<file path="src/rtl/prv664_wb_pkg.sv">
// Shared constants for the PRV664 writeback scheduler: source ordering and
// default aging parameters.
package prv664_wb_pkg;

    localparam int WB_NREQ = 8;

    // Writeback source slots. This order is also the aged-source priority.
    localparam int WB_IDX_LSU    = 0;
    localparam int WB_IDX_ALU0   = 1;
    localparam int WB_IDX_ALU1   = 2;
    localparam int WB_IDX_MDIV   = 3;
    localparam int WB_IDX_FPU    = 4;
    localparam int WB_IDX_BRU    = 5;
    localparam int WB_IDX_BYPASS = 6;
    localparam int WB_IDX_SYSMAG = 7;

    localparam int WB_AGE_W   = 4;
    localparam int WB_AGE_MAX = 12;

    function automatic int wb_wrap_inc(input int idx, input int n);
        return (idx + 1 >= n) ? 0 : idx + 1;
    endfunction

endpackage

</file>
<file path="src/rtl/prv664_rr_pick.sv">
// Rotating-priority picker: aged requesters win by lowest index, otherwise the
// first eligible requester at or after ptr_i (with wrap) is chosen.
module prv664_rr_pick #(
    parameter int NREQ = 8
) (
    input  logic [NREQ-1:0]         elig_i,
    input  logic [NREQ-1:0]         aged_i,
    input  logic [$clog2(NREQ)-1:0] ptr_i,
    output logic [NREQ-1:0]         onehot_o,
    output logic [$clog2(NREQ)-1:0] idx_o,
    output logic                    any_o
);

    localparam int IDX_W = $clog2(NREQ);

    logic [NREQ-1:0]  urgent;
    logic [IDX_W-1:0] pick;
    logic [IDX_W-1:0] cand;
    logic             found;

    always_comb begin
        urgent = elig_i & aged_i;
        pick   = '0;
        cand   = '0;
        found  = 1'b0;
        if (|urgent) begin
            for (int i = 0; i < NREQ; i++) begin
                if (!found && urgent[i]) begin
                    found = 1'b1;
                    pick  = IDX_W'(i);
                end
            end
        end else begin
            for (int k = 0; k < NREQ; k++) begin
                cand = IDX_W'((int'(ptr_i) + k) % NREQ);
                if (!found && elig_i[cand]) begin
                    found = 1'b1;
                    pick  = cand;
                end
            end
        end
        any_o    = |elig_i;
        idx_o    = pick;
        onehot_o = '0;
        if (found) begin
            onehot_o[pick] = 1'b1;
        end
    end

endmodule

</file>
<file path="src/rtl/prv664_wb_sched.sv">
// Two-bank writeback scheduler: round-robin grant per ROB bank with per-source
// starvation aging that lets long-waiting sources preempt the rotation.
module prv664_wb_sched
    import prv664_wb_pkg::*;
#(
    parameter int NREQ    = WB_NREQ,
    parameter int AGE_W   = WB_AGE_W,
    parameter int AGE_MAX = WB_AGE_MAX
) (
    input  logic                      clk_i,
    input  logic                      arstn_i,
    input  logic                      flush_i,
    input  logic [NREQ-1:0]           req_valid_i,
    input  logic [NREQ-1:0]           req_bank_i,
    input  logic [1:0]                bank_ready_i,
    output logic [1:0]                bank_valid_o,
    output logic [2*NREQ-1:0]         bank_sel_o,
    output logic [2*$clog2(NREQ)-1:0] bank_idx_o,
    output logic [NREQ-1:0]           req_ready_o,
    output logic [NREQ-1:0]           starve_o
);

    localparam int IDX_W = $clog2(NREQ);
    localparam logic [AGE_W-1:0] AGE_SAT = '1;
    localparam logic [AGE_W-1:0] AGE_THR = AGE_W'(AGE_MAX);

    logic                       run_q, run_d;
    logic [1:0][IDX_W-1:0]      ptr_q, ptr_d;
    logic [NREQ-1:0][AGE_W-1:0] age_q, age_d;

    logic [1:0][NREQ-1:0]  elig;
    logic [1:0][NREQ-1:0]  sel;
    logic [1:0][IDX_W-1:0] idx;
    logic [1:0]            any;
    logic [1:0]            hs;
    logic [NREQ-1:0]       aged;

    // run gates everything so the cycle right after reset release is idle
    always_comb begin
        for (int i = 0; i < NREQ; i++) begin
            aged[i] = (age_q[i] >= AGE_THR);
        end
        elig[0] = req_valid_i & ~req_bank_i & {NREQ{run_q}};
        elig[1] = req_valid_i &  req_bank_i & {NREQ{run_q}};
    end

    for (genvar b = 0; b < 2; b++) begin : g_bank
        prv664_rr_pick #(
            .NREQ(NREQ)
        ) u_pick (
            .elig_i  (elig[b]),
            .aged_i  (aged),
            .ptr_i   (ptr_q[b]),
            .onehot_o(sel[b]),
            .idx_o   (idx[b]),
            .any_o   (any[b])
        );
    end

    // bank_ready_i only reaches req_ready_o and the state update
    always_comb begin
        hs          = any & bank_ready_i;
        req_ready_o = (sel[0] & {NREQ{bank_ready_i[0]}})
                    | (sel[1] & {NREQ{bank_ready_i[1]}});
    end

    assign bank_valid_o = any;
    assign bank_sel_o   = sel;
    assign bank_idx_o   = idx;
    assign starve_o     = aged;

    always_comb begin
        run_d = 1'b1;
        ptr_d = ptr_q;
        age_d = age_q;
        for (int b = 0; b < 2; b++) begin
            if (flush_i) begin
                ptr_d[b] = '0;
            end else if (hs[b]) begin
                ptr_d[b] = IDX_W'(wb_wrap_inc(int'(idx[b]), NREQ));
            end
        end
        for (int i = 0; i < NREQ; i++) begin
            if (flush_i || !req_valid_i[i] || req_ready_o[i]) begin
                age_d[i] = '0;
            end else if (age_q[i] != AGE_SAT) begin
                age_d[i] = age_q[i] + AGE_W'(1);
            end
        end
    end

    always_ff @(posedge clk_i or negedge arstn_i) begin
        if (!arstn_i) begin
            run_q <= 1'b0;
            ptr_q <= '0;
            age_q <= '0;
        end else begin
            run_q <= run_d;
            ptr_q <= ptr_d;
            age_q <= age_d;
        end
    end

endmodule
</file>
<file path="config.mk">
export PLATFORM = ihp-sg13g2
export DESIGN_NAME = prv664_wb_sched
export DESIGN_NICKNAME = d
export VERILOG_FILES = /design/src/rtl/prv664_wb_pkg.sv /design/src/rtl/prv664_rr_pick.sv /design/src/rtl/prv664_wb_sched.sv
export SDC_FILE = /design/constraint.sdc
export NUM_CORES = 1
export LEC_CHECK = 0
export ABC_AREA = 1
export CAP_MARGIN = 15
export CELL_PAD_IN_SITES_DETAIL_PLACEMENT = 2
export CELL_PAD_IN_SITES_GLOBAL_PLACEMENT = 2
export CORE_MARGIN = 20
export CORE_UTILIZATION = 34
export CTS_CLUSTER_SIZE = 6
export DETAILED_ROUTE_END_ITERATION = 8
export DONT_BUFFER_PORTS = 1
export HOLD_SLACK_MARGIN = 0.15
export PLACE_DENSITY = 0.83
export SLEW_MARGIN = 0
export SYNTH_ARGS = -nofsm -noshare
export SYNTH_HDL_FRONTEND = slang
export SYNTH_SLANG_ARGS = --single-unit
export TNS_END_PERCENT = 10
</file>
<file path="constraint.sdc">
create_clock -name clk_i -period 2 [get_ports clk_i]
set_clock_uncertainty 0.15 [all_clocks]
set_input_delay 0.3 -clock clk_i [delete_from_list [all_inputs] [get_ports clk_i]]
set_output_delay 0.3 -clock clk_i [all_outputs]
set_load 0.005 [all_outputs]
</file>
* After elaboration in Yosys (flattened, before gate mapping)
Cells that the tools add are included.
** Operators by class
- $add $sub $neg :: 24
- Order comparisons :: 30
- Equal/unequal tests :: 8
- Muxes and demuxes :: 154
- Bitwise logic cells :: 11
- Reduce and logical (&&, ||, !) cells :: 96
** Operators with widths (count)
- $mux W3 :: 32
- $mux W1 :: 82
- $lt A3 B4 Y1 const B :: 18
- $and A8 B8 Y8 :: 8
- $mux W4 :: 16
- $bmux W1 S3 :: 16
- $ge A4 B4 Y1 const B :: 10
- $logic_not A1 Y1 :: 36
- $add A4 B1 Y4 const B :: 8
- $ne A4 B4 Y1 const B :: 8
- $reduce_or A8 Y1 :: 4
- $logic_and A1 B1 Y1 :: 30
- $add A3 B3 Y3 const B :: 8
- $reduce_bool A2 Y1 :: 10
- $logic_or A1 B1 Y1 :: 16
- $mux W8 :: 2
- $add A3 B2 Y3 const B :: 4
- $add A3 B1 Y4 const B :: 2
- $mux W2 :: 4
- $not A8 Y8 :: 1
- $or A8 B8 Y8 :: 1
- $add A3 B1 Y3 const B :: 2
- $demux W1 S3 :: 2
- $ge A3 B1 Y1 const B :: 2
- $and A2 B2 Y2 :: 1
** Word-level totals
- Bits in registers :: 39
- Input bits :: 21

* Longest topological paths before layout
Gate-level depths: netlist (run 1).
- Word-level depth :: 44
- Depth in mapped cells :: 24

* Hierarchy
A second synthesis (run 1) with hierarchy kept.
** Second synthesis, totals
- Cell total of the unflattened synthesis :: 658
- Area, all modules :: 7299.3 um2
** By module, submodules not included
- prv664_wb_sched :: times used 1, cells an instance 247, area each 3819.3 um2, seq. area each 1910.6 um2
- prv664_rr_pick at g_bank[0].u_pick :: times used 1, cells an instance 204, area each 1750.9 um2, seq. area each 0.0 um2
- prv664_rr_pick at g_bank[1].u_pick :: times used 1, cells an instance 207, area each 1729.1 um2, seq. area each 0.0 um2

* Worst setup path before layout (run 1)
OpenSTA, ideal clock, no wires.
- Path type :: flip-flop to output port
- From :: register ptr_q[1] in the netlist's numbering
- To :: output req_ready_o[7]
- Arrival time :: 1.566 ns
- Required time :: 1.550 ns
- Slack :: -0.016 ns
- Cell stages (with the launch flop) :: 19
- Path buffers :: 2
- Cell sequence :: dfrbpq_1 buf_16 nand2_2 nor2b_2 inv_4 nand3_1 nand3_1 nand2_2 nand3_1 nor3_2 nand4_1 nand2_1 nand2_2 nand2_2 nand2_1 nand2b_2 buf_8 nand4_1 nand2_1
** On the way
- Word-level cells in the longest chain between the ends :: 39
- Elaborated cells between the ends (all ways) :: 70
- Those cells by class :: 7 x add/sub; 2 x order compare; 44 x mux; 2 x bitwise; 15 x reduce/logical
** Ends and longest elaborated chain
- start, declared :: RTL line prv664_wb_sched.sv:28 : logic [1:0][IDX_W-1:0] ptr_q, ptr_d;
- start signal, assigned :: RTL line prv664_wb_sched.sv:99 : ptr_q <= ptr_d;
- branches (longest 30 deep; another with $add A3 B1 Y3)
- $mux W3 * :: RTL line prv664_rr_pick.sv:36 : if (!found && elig_i[cand]) begin
- $mux W3 * :: RTL line prv664_rr_pick.sv:26 : if (|urgent) begin
- net bank_idx_o[1] :: RTL line prv664_wb_sched.sv:18 : output logic [2*$clog2(NREQ)-1:0] bank_idx_o,
- $lt A3 B4 Y1 (not written as such) / $ge A3 B1 Y1 (equally long branches) :: RTL line prv664_rr_pick.sv:46 : onehot_o[pick] = 1'b1;
- $logic_and A1 B1 Y1 (not written as such) :: RTL line prv664_rr_pick.sv:46
- $mux W1 (not written as such) :: RTL line prv664_rr_pick.sv:46
- $demux W1 S3 * :: RTL line prv664_rr_pick.sv:46
- $mux W8 * :: RTL line prv664_rr_pick.sv:45 : if (found) begin
- $and A8 B8 Y8 * :: RTL line prv664_wb_sched.sv:63 : req_ready_o = (sel[0] & {NREQ{bank_ready_i[0]}})
- $or A8 B8 Y8 * :: RTL line prv664_wb_sched.sv:64 : | (sel[1] & {NREQ{bank_ready_i[1]}});
- end, declared :: RTL line prv664_wb_sched.sv:19 : output logic [NREQ-1:0] req_ready_o,
Mark *: on every way through the listed nets, which the timed path passes. The select of a mux whose other input is x is not followed.

* Worst setup path after layout (run 1)
- From :: register ptr_q[3] in the netlist's numbering
- To :: register age_q[15] in the netlist's numbering
** On the way
- Word-level cells in the longest chain between the ends :: 41
- Elaborated cells between the ends (all ways) :: 73
- Those cells by class :: 7 x add/sub; 2 x order compare; 45 x mux; 2 x bitwise; 17 x reduce/logical
** Ends and longest elaborated chain
- branches (longest 36 deep; another with $add A3 B1 Y3)
- $mux W8 * :: RTL line prv664_rr_pick.sv:45
- $and A8 B8 Y8 * :: RTL line prv664_wb_sched.sv:64
- $or A8 B8 Y8 * :: RTL line prv664_wb_sched.sv:64
- $logic_or A1 B1 Y1 * :: RTL line prv664_wb_sched.sv:84 : if (flush_i || !req_valid_i[i] || req_ready_o[i]) begin
- $mux W4 / $reduce_bool A2 Y1 (equally long branches)
- end signal, assigned :: RTL line prv664_wb_sched.sv:100 : age_q <= age_d;
- end, declared :: RTL line prv664_wb_sched.sv:29 : logic [NREQ-1:0][AGE_W-1:0] age_q, age_d;
Mark *: on every way between the ends. The select of a mux whose other input is x is not followed.
A chain may end at the register's enable or synchronous reset.

==> run_results.csv, run 1 <==
group,metric,value,unit
status,status,"finished with violations",
status,violations,"negative setup slack",
routing,drc,0,
timing,fanout_violations,0,
cts,cts_buffers,9,
synthesis,ys_warn_count,1,
setup_path,worstRegToRegCells,27,
timing,relSlewSlack,87.6,%
routing,drt-pass1-iter-count,5,
place,dp.cells,826,
pwr,p_total,7.96,mW
synthesis,synth_comb_area_leader,"simple AND/OR/NAND/NOR gates",
place,placed_area,8330,sq um
routing,wl_per_cell,43.6,um
job,max_cap_violations,0,
cts,cts_root_buf,"buf_8",
pwr,ir_drop,17.2,mV
synthesis,yosysSeqAreaShare,26.6,%
routing,num_vias,6678,
routing,viasPerCell,6.99,
worst_hold_path,worstHoldPathType,"primary input to register",
cts,cts_sinks,39,
setup_path,cp.arrival,2.92,ns
final_layout,design_area,10300,sq um
timing,tightest_slew,0.310,ns
setup_path,reg2reg_from,"ptr_q[3]",
timing,finalSetupTns,-57.16,ns
setup_path,crit_fanout,7,
floorplan,io_pins,61,
timing,final_hold_viol_count,0,
final_layout,drive_gt1_share,27.4,%
final_layout,diodes,0,
cts,clockBufferDepth,2,
final_layout,fill_cells,1434,
floorplan,start_util,35.4,%
routing,wl_metal2,20300,um
grt,grt_pass1_vias,6080,
setup_path,critPathKind,"register to register",
synthesis,avgSynthCellArea,11.0,sq um
setup_path,critPathRequiredTime,1.91,ns
synthesis,syn_inst,651,
final_layout,multiInputGateArea,4880,sq um
cts,clkTransAtPathRegs,0.04,ns
place,gp_congestion,0.521,
cts,cts_max_level,3,
timing,worst_slack,-1.02,ns
final_layout,fin_cells,955,
floorplan,die_h,185,um
final_layout,layout_commonest_cell,"buf_1",
pwr,power_density,776,nW/um^2
grt,grt-ovfl-total,0,
synthesis,synth-xor-area-share,1.21,%
cts,clock_latency,0.19,ns
grt,grt_max_degree,40,
floorplan,rows,37,
routing,ant_nets,0,
grt,grt_first_pass_wirelength,49100,um
setup_path,critPathLaunchType,"register",
setup_path,crit_path_end_kind,"register",
grt,track_usage,12.9,%
synthesis,synth_area,7180,sq um
routing,dr_wl_metal4,4190,um
routing,top_layer,"Metal5",
place,dp_hpwl,20900,um
synthesis,synth-simple-area-share,52.0,%
pwr,p_leak,669,nW
timing,max_freq,332,MHz
place,numPortBuffers,0,
synthesis,synthMuxAreaShare,0,%
final_layout,final_cell_mix,"buf_1, nand2_2, nand2_1",
final_layout,fin_util,50.6,%
final_layout,fin_nets,977,
worst_hold_path,min_from,"flush_i",
floorplan,dieWidth,185,um
synthesis,yosys.cell_types.count,33,
timing,period_needed,3.02,ns
final_layout,syn_to_final_growth,42.9,%
floorplan,die_area,34400,sq um
routing,route.metal3.wl,17100,um
timing,fin_crit_sh,151,%
cts,cts_tree,"built",
floorplan,taps,0,
worst_hold_path,hold_depth,3,
synthesis,synth_compound_area_share,8.13,%
grt,grt_antenna_before_repair,0,
synthesis,synth_seq_cells,39,
synthesis,synth_flop_cell,"dfrbpq_1",
timing,setup_viol,70,
routing,drtIter0Drc,643,
synthesis,syn_nets,672,
setup_path,startpoint,"ptr_q[3]",
floorplan,coreArea,20300,sq um
timing,rsz0062_at_grt,"true",
routing,wl,41700,um
timing,slew_viol_final,0,
final_layout,ff_latch_area,1920,sq um
==> where the power goes <==
| part | internal, mW | switching, mW |
|---|---|---|
| Sequential | 1.21 | 0.0896 |
| Clock | 0.333 | 0.285 |
| Combinational | 2.39 | 3.65 |
==> layout make-up <==
type,instances,share of cell area [%]
multi-input combinational,513,47.5
clock inverter,1,0.0530
timing repair buffer,314,26.9
tie,1,0.0707
clock buffer,9,2.07
inverter,78,4.77
sequential,39,18.7
==> flip-flops by register name (all words and copies together), names as in the netlist <==
name	count
age_q	32
run_q	1
ptr_q	6
==> Yosys cell counts, types with 8 or more instances <==
cell / instances / area (sq um)
nand3_1: 76 / 689
nor2b_1: 44 / 399
o21ai_1: 23 / 209
nor2_2: 8 / 87.1
nand2_1: 160 / 1160
inv_1: 71 / 386
nand4_1: 25 / 272
nor2_1: 94 / 682
buf_8: 9 / 212
dfrbpq_1: 39 / 1910
a21oi_1: 27 / 245
nand2_2: 19 / 207
==> per-stage QoR <==
stage / hold WS (ns) / worst slack (ns)
after floorplan: 0.128 / -0.0161
after global placement: 0.140 / -0.366
after detailed placement: 0.159 / -0.543
after CTS: 0.155 / -0.575
after global routing: 0.196 / -1.13
final: 0.185 / -1.02
==> layer usage <==
layer,up-vias,GRT usage [%]
Metal4,13,0.660
Metal5,-,0
Metal1,2721,-
Metal2,3474,36.3
Metal3,470,17.1
==> what timing repair did <==
| action | 4_1_cts | 5_1_grt |
|---|---|---|
| hold buffers | 2 | 0 |
| pin swaps | 52 | 74 |
| endpoints found under the setup margin | 70 | 70 |
| setup buffers | 55 | 63 |
| endpoints found under the hold margin | 43 | 0 |
| resized for setup | 89 | 99 |
==> cells by family after synthesis <==
logic type	count (synthesis)
and+or+nand+nor	447
other	1
DFF	39
xor gates and xnor gates	6
buffers and inverters	98
AOI/OAI and AO/OA	60
==> worst paths after layout <==
kind	slack (ns)	endpoint
max	-1.02	age_q[15]
min	0.19	age_q[28]
min in group asynchronous	0.76	ptr_q[4]
min reg2reg	0.20	age_q[11]
max reg2reg	-1.02	age_q[15]
max in group asynchronous	0.60	age_q[21]
==> worst max-delay path: stages, from the launching register on <==
cell and delay (ns):
dfrbpq_2 0.22, buf_4 0.11, inv_4 0.07, buf_1 0.11, nand2_2 0.08, nand2_1 0.07
nand2_2 0.09, nand2_2 0.06, nor2_2 0.05, nor2_2 0.09, nand2_2 0.09, nor3_2 0.18
nand4_1 0.23, nand2_2 0.10, nor2_2 0.06, nor2b_2 0.07, a21oi_2 0.12, buf_8 0.11
inv_4 0.04, buf_8 0.08, nand4_1 0.15, buf_1 0.12, buf_2 0.09, buf_2 0.08
buf_1 0.07, nand3_1 0.05, buf_4 0.11, nor2_2 0.04
Note: power is estimated with default switching activity, not from simulation.
==> run 2, diff against run 1 <==
CORE_UTILIZATION = 41   (was 34)
CTS_BUF_LIST = sg13g2_buf_8 sg13g2_buf_16   (was not set)
PLACE_DENSITY = 0.93   (was 0.83)
clock period = 3.8 ns   (was 2 ns; I/O delays follow)
==> run_results.csv, run 2 (synthesis results as in run 1) <==
group,metric,value,unit
place,gp_congestion,0.529,
floorplan,start_util,42.3,%
final_layout,syn_to_final_growth,-0.707,%
cts,cts_max_level,3,
setup_path,cpMostUsedCell,"nand3_1",
routing,drt-pass1-iter-count,4,
grt,grtUsagemetal2,25.4,%
routing,drc,0,
grt,track_usage,9.40,%
final_layout,drive_gt1_share,8.36,%
grt,use_metal3,13.4,%
pwr,power_density,346,nW/um^2
job,max_cap_violations,0,
floorplan,dieWidth,172,um
final_layout,final_cell_mix,"nand2_1, nor2_1, nand3_1",
grt,grt_pass1_vias,4460,
routing,viasPerCell,6.58,
setup_path,crit_fanout,8,
final_layout,ff_latch_area,1910,sq um
final_layout,fin_nets,680,
pwr,ir_drop,3.44,mV
cts,cts_tree,"built",
place,numPortBuffers,0,
floorplan,die_area,29700,sq um
timing,final_hold_viol_count,0,
cts,ctsResizeCount,0,
grt,grt_antenna_before_repair,0,
setup_path,worstPathCellList,"buf_1 > xor2_1 > buf_1 > inv_4 > nand3_1 > nand2_1 > nand2_1 > nand2_2 > inv_1 > nand3_1 > nor3_2 > nand3_1 > nand3_1 > a21oi_2 > inv_4 > buf_1 > nand2_1 > nor2_1",
final_layout,largestRegisters,"age_q (32), ptr_q (6), run_q (1)",
place,dp_hpwl,16600,um
floorplan,io_pins,61,
routing,wl,20200,um
pwr,p_leak,618,nW
routing,ant_nets,0,
cts,cts_sinks,39,
routing,num_vias,4327,
setup_path,critPathLaunchType,"register",
setup_path,crit_slowest_cell,"xor2_1",
final_layout,largest_reg_flops,32,
cts,clock_latency,0.17,ns
final_layout,layout_commonest_cell,"nand2_1",
cts,hold_buffers,0,
floorplan,coreArea,17000,sq um
setup_path,crit_path_end_kind,"output port",
worst_hold_path,worstHoldPathType,"register to register",
grt,grt-ovfl-total,0,
timing,slew_viol_final,0,
cts,cts_setup_buffers,0,
cts,cts_buffers,9,
timing,tightest_slew,0.451,ns
final_layout,fill_cells,1258,
place,place_ws,0.733,ns
routing,drtIter0Drc,307,
grt,busiest_layer,"Metal2",
grt,grt_max_degree,40,
final_layout,multiInputGateArea,4410,sq um
setup_path,critPathRequiredTime,3.08,ns
final_layout,diodes,0,
routing,wl_per_cell,30.7,um
timing,relSlewSlack,82.0,%
timing,max_freq,301,MHz
pwr,p_total,2.46,mW
timing,holdWs,0.167,ns
final_layout,max_flop_register,"age_q",
cts,cts_root_buf,"buf_8",
timing,finalSetupTns,0,ns
grt,metal4_usage,0.187,%
floorplan,taps,0,
cts,clockBufferDepth,2,
timing,fin_crit_sh,87.4,%
grt,grt_first_pass_wirelength,31400,um
setup_path,critPathKind,"register to output port",
timing,rsz0062_at_grt,"false",
final_layout,fin_util,42.0,%
floorplan,rows,34,
setup_path,crit_path_max_incr_delay,0.23,ns
timing,period_needed,3.32,ns
timing,fanout_violations,0,
timing,worst_slack,0.480,ns
status,status,"completed",
floorplan,die_h,172,um
timing,setup_viol,0,
setup_path,cp.arrival,2.60,ns
cts,clkTransAtPathRegs,0.03,ns
==> run 2: area by class of cell <==
cell class                 instances  share of cell area, %
sequential                        39                   26.8
timing repair buffer              17                   1.73
clock inverter                     1                 0.0763
inverter                          78                   6.54
multi-input combinational        513                   61.8
clock buffer                       9                   2.98
tie                                1                  0.102
==> run 2: layer usage <==
layer   up-vias  wire length (um)
Metal5        -                32
Metal4        4               737
Metal3      130              8050
Metal2     2071             11400
Metal1     2122                 -
==> run 2: worst paths after layout <==
kind | startpoint | to | slack (ns) | cells after the start
setup reg to reg | run_q | age_q[9] | 0.99 | 19
setup / recovery | ptr_q[3] | bank_sel_o[9] | 0.48 | 18
max in group asynchronous | arstn_i | age_q[14] | 3.12 | 0
hold / removal | age_q[15] | age_q[15] | 0.17 | 2
min in group asynchronous | arstn_i | age_q[27] | 0.35 | 0
hold reg to reg | age_q[15] | age_q[15] | 0.17 | 2
==> run 2: report_power, final <==
group          switching [mW]  internal, mW
registers              0.0340         0.637
logic                    1.07         0.436
clock network           0.113         0.175
total                    1.22          1.25
==> run 2: critical path, delay by kind of cell, from the launching register on <==
kind,cells,cell delay (ns)
AOI/OAI and AO/OA,1,0.18
xor gates and xnor gates,1,0.23
buffers and inverters,6,0.70
DFF,1,0.20
and+or+nand+nor,10,1.11
==> run 2: through the flow <==
stage / area, sq um / cells
finish: 7130 / 658
detailed placement: 6910 / 648
global placement: 6910 / 648
floorplan: 7180 / 651
global route: 7130 / 658
CTS: 7130 / 658
==> run 3, diff against run 2 <==
CAP_MARGIN = 0   (was 15)
RECOVER_POWER = 100   (was not set)
==> run_results.csv, run 3 (synthesis results as in run 1) <==
group,metric,value,unit
status,status,"completed",
floorplan,rows,34,
routing,viasPerCell,6.61,
cts,cts_sinks,39,
cts,cts_buffers,9,
routing,wl,20200,um
cts,cts_max_level,3,
timing,fanout_violations,0,
routing,wl_per_cell,30.7,um
final_layout,diodes,0,
setup_path,reg2reg_from,"ptr_q[3]",
timing,holdWs,0.167,ns
grt,grt_max_degree,40,
cts,cts_setup_buffers,0,
timing,rsz0062_at_grt,"false",
setup_path,critPathLaunchType,"register",
place,dp_hpwl,16600,um
cts,clock_latency,0.17,ns
timing,relSlewSlack,81.8,%
final_layout,drive_gt1_share,6.38,%
grt,grt_first_pass_wirelength,31400,um
cts,hold_buffers,0,
setup_path,crit_path_end_kind,"output port",
place,place_ws,0.733,ns
cts,clockBufferDepth,2,
floorplan,coreArea,17000,sq um
timing,final_hold_viol_count,0,
final_layout,largest_reg_flops,32,
setup_path,startpoint,"ptr_q[3]",
final_layout,fin_nets,680,
final_layout,layout_commonest_cell,"nand2_1",
grt,track_usage,9.40,%
timing,max_freq,298,MHz
pwr,p_leak,621,nW
timing,finalSetupTns,0,ns
floorplan,die_area,29700,sq um
final_layout,syn_to_final_growth,-1.67,%
place,gp_congestion,0.529,
grt,grt_antenna_before_repair,0,
setup_path,critPathKind,"register to output port",
grt,grt-ovfl-total,0,
worst_hold_path,worstHoldPathType,"register to register",
floorplan,dieWidth,172,um
job,max_cap_violations,0,
floorplan,die_h,172,um
routing,drtIter0Drc,281,
timing,tightest_slew,0.458,ns
setup_path,critPathRequiredTime,3.08,ns
timing,worst_slack,0.440,ns
timing,period_needed,3.36,ns
routing,drc,0,
place,numPortBuffers,0,
timing,setup_viol,0,
timing,slew_viol_final,0,
final_layout,largestRegisters,"age_q (32), ptr_q (6), run_q (1)",
cts,ctsResizeCount,0,
floorplan,io_pins,61,
cts,cts_tree,"built",
grt,grt_pass1_vias,4460,
routing,ant_nets,0,
final_layout,final_cell_mix,"nand2_1, nor2_1, nand3_1",
setup_path,crit_fanout,8,
cts,clkTransAtPathRegs,0.03,ns
final_layout,max_flop_register,"age_q",
pwr,ir_drop,3.32,mV
cts,cts_root_buf,"buf_8",
worst_hold_path,min_from,"age_q[15]",
floorplan,start_util,42.3,%
pwr,power_density,341,nW/um^2
timing,fin_crit_sh,88.4,%
routing,num_vias,4350,
floorplan,taps,0,
setup_path,cp.arrival,2.64,ns
routing,drt-pass1-iter-count,4,
==> run 3: report_power, final <==
| part | switching [mW] | internal, mW |
|---|---|---|
| Combinational | 1.04 | 0.415 |
| Sequential | 0.0336 | 0.637 |
| Clock | 0.112 | 0.175 |
==> run 3: stage by stage <==
stage | utilization, % | instance area [sq um] | power, mW | instances
3_5_place_dp | 40.8 | 6910 | 2.16 | 648
3_3_place_gp | 40.8 | 6910 | 2.07 | 648
4_1_cts | 42.0 | 7130 | 2.46 | 658
6_report | 41.6 | 7060 | 2.41 | 658
2_1_floorplan | - | 7180 | 1.88 | 651
5_1_grt | 41.6 | 7060 | 2.61 | 658
==> run 3: routing by layer <==
layer   global-route usage [%]  up-vias  share of wire [%]  wire length [um]
Metal1                       -     2118                  -                 -
Metal4                   0.187        0                3.4               685
Metal5                       0        -                  0                 0
Metal2                    25.4     2097                 56             11400
Metal3                    13.4      135                 40              8150
==> run 3: worst paths after layout <==
kind,endpoint,slack [ns],cells after the start
worst max-delay path,bank_sel_o[9],0.44,18
worst min-delay path,age_q[15],0.17,2
worst max register to register,ptr_q[5],0.96,22
worst min register to register,age_q[15],0.17,2
max in group asynchronous,age_q[14],3.11,0
min in group asynchronous,age_q[27],0.35,0
==> run 3: worst max-delay path, stage by stage (launching register included) <==
cell and delay [ns]:
dfrbpq_1 0.19, buf_1 0.18, xor2_1 0.23, buf_1 0.20, inv_4 0.08, nand3_1 0.06
nand2_1 0.09, nand2_1 0.07, nand2_1 0.10, inv_1 0.05, nand3_1 0.11, nor3_1 0.16
nand3_1 0.17, nand3_1 0.12, a21oi_2 0.17, inv_4 0.06, buf_1 0.14, nand2_1 0.12
nor2_1 0.15
==> run 3: final cells by class <==
cell class / count / area (sq um)
Sequential cell: 39 / 1910
Clock inverter: 1 / 5.44
Inverter: 78 / 454
Fill cell: 1260 / 9900
Clock buffer: 9 / 212
Timing Repair Buffer: 17 / 123
Multi-Input combinational cell: 513 / 4350
Tie cell: 1 / 7.26
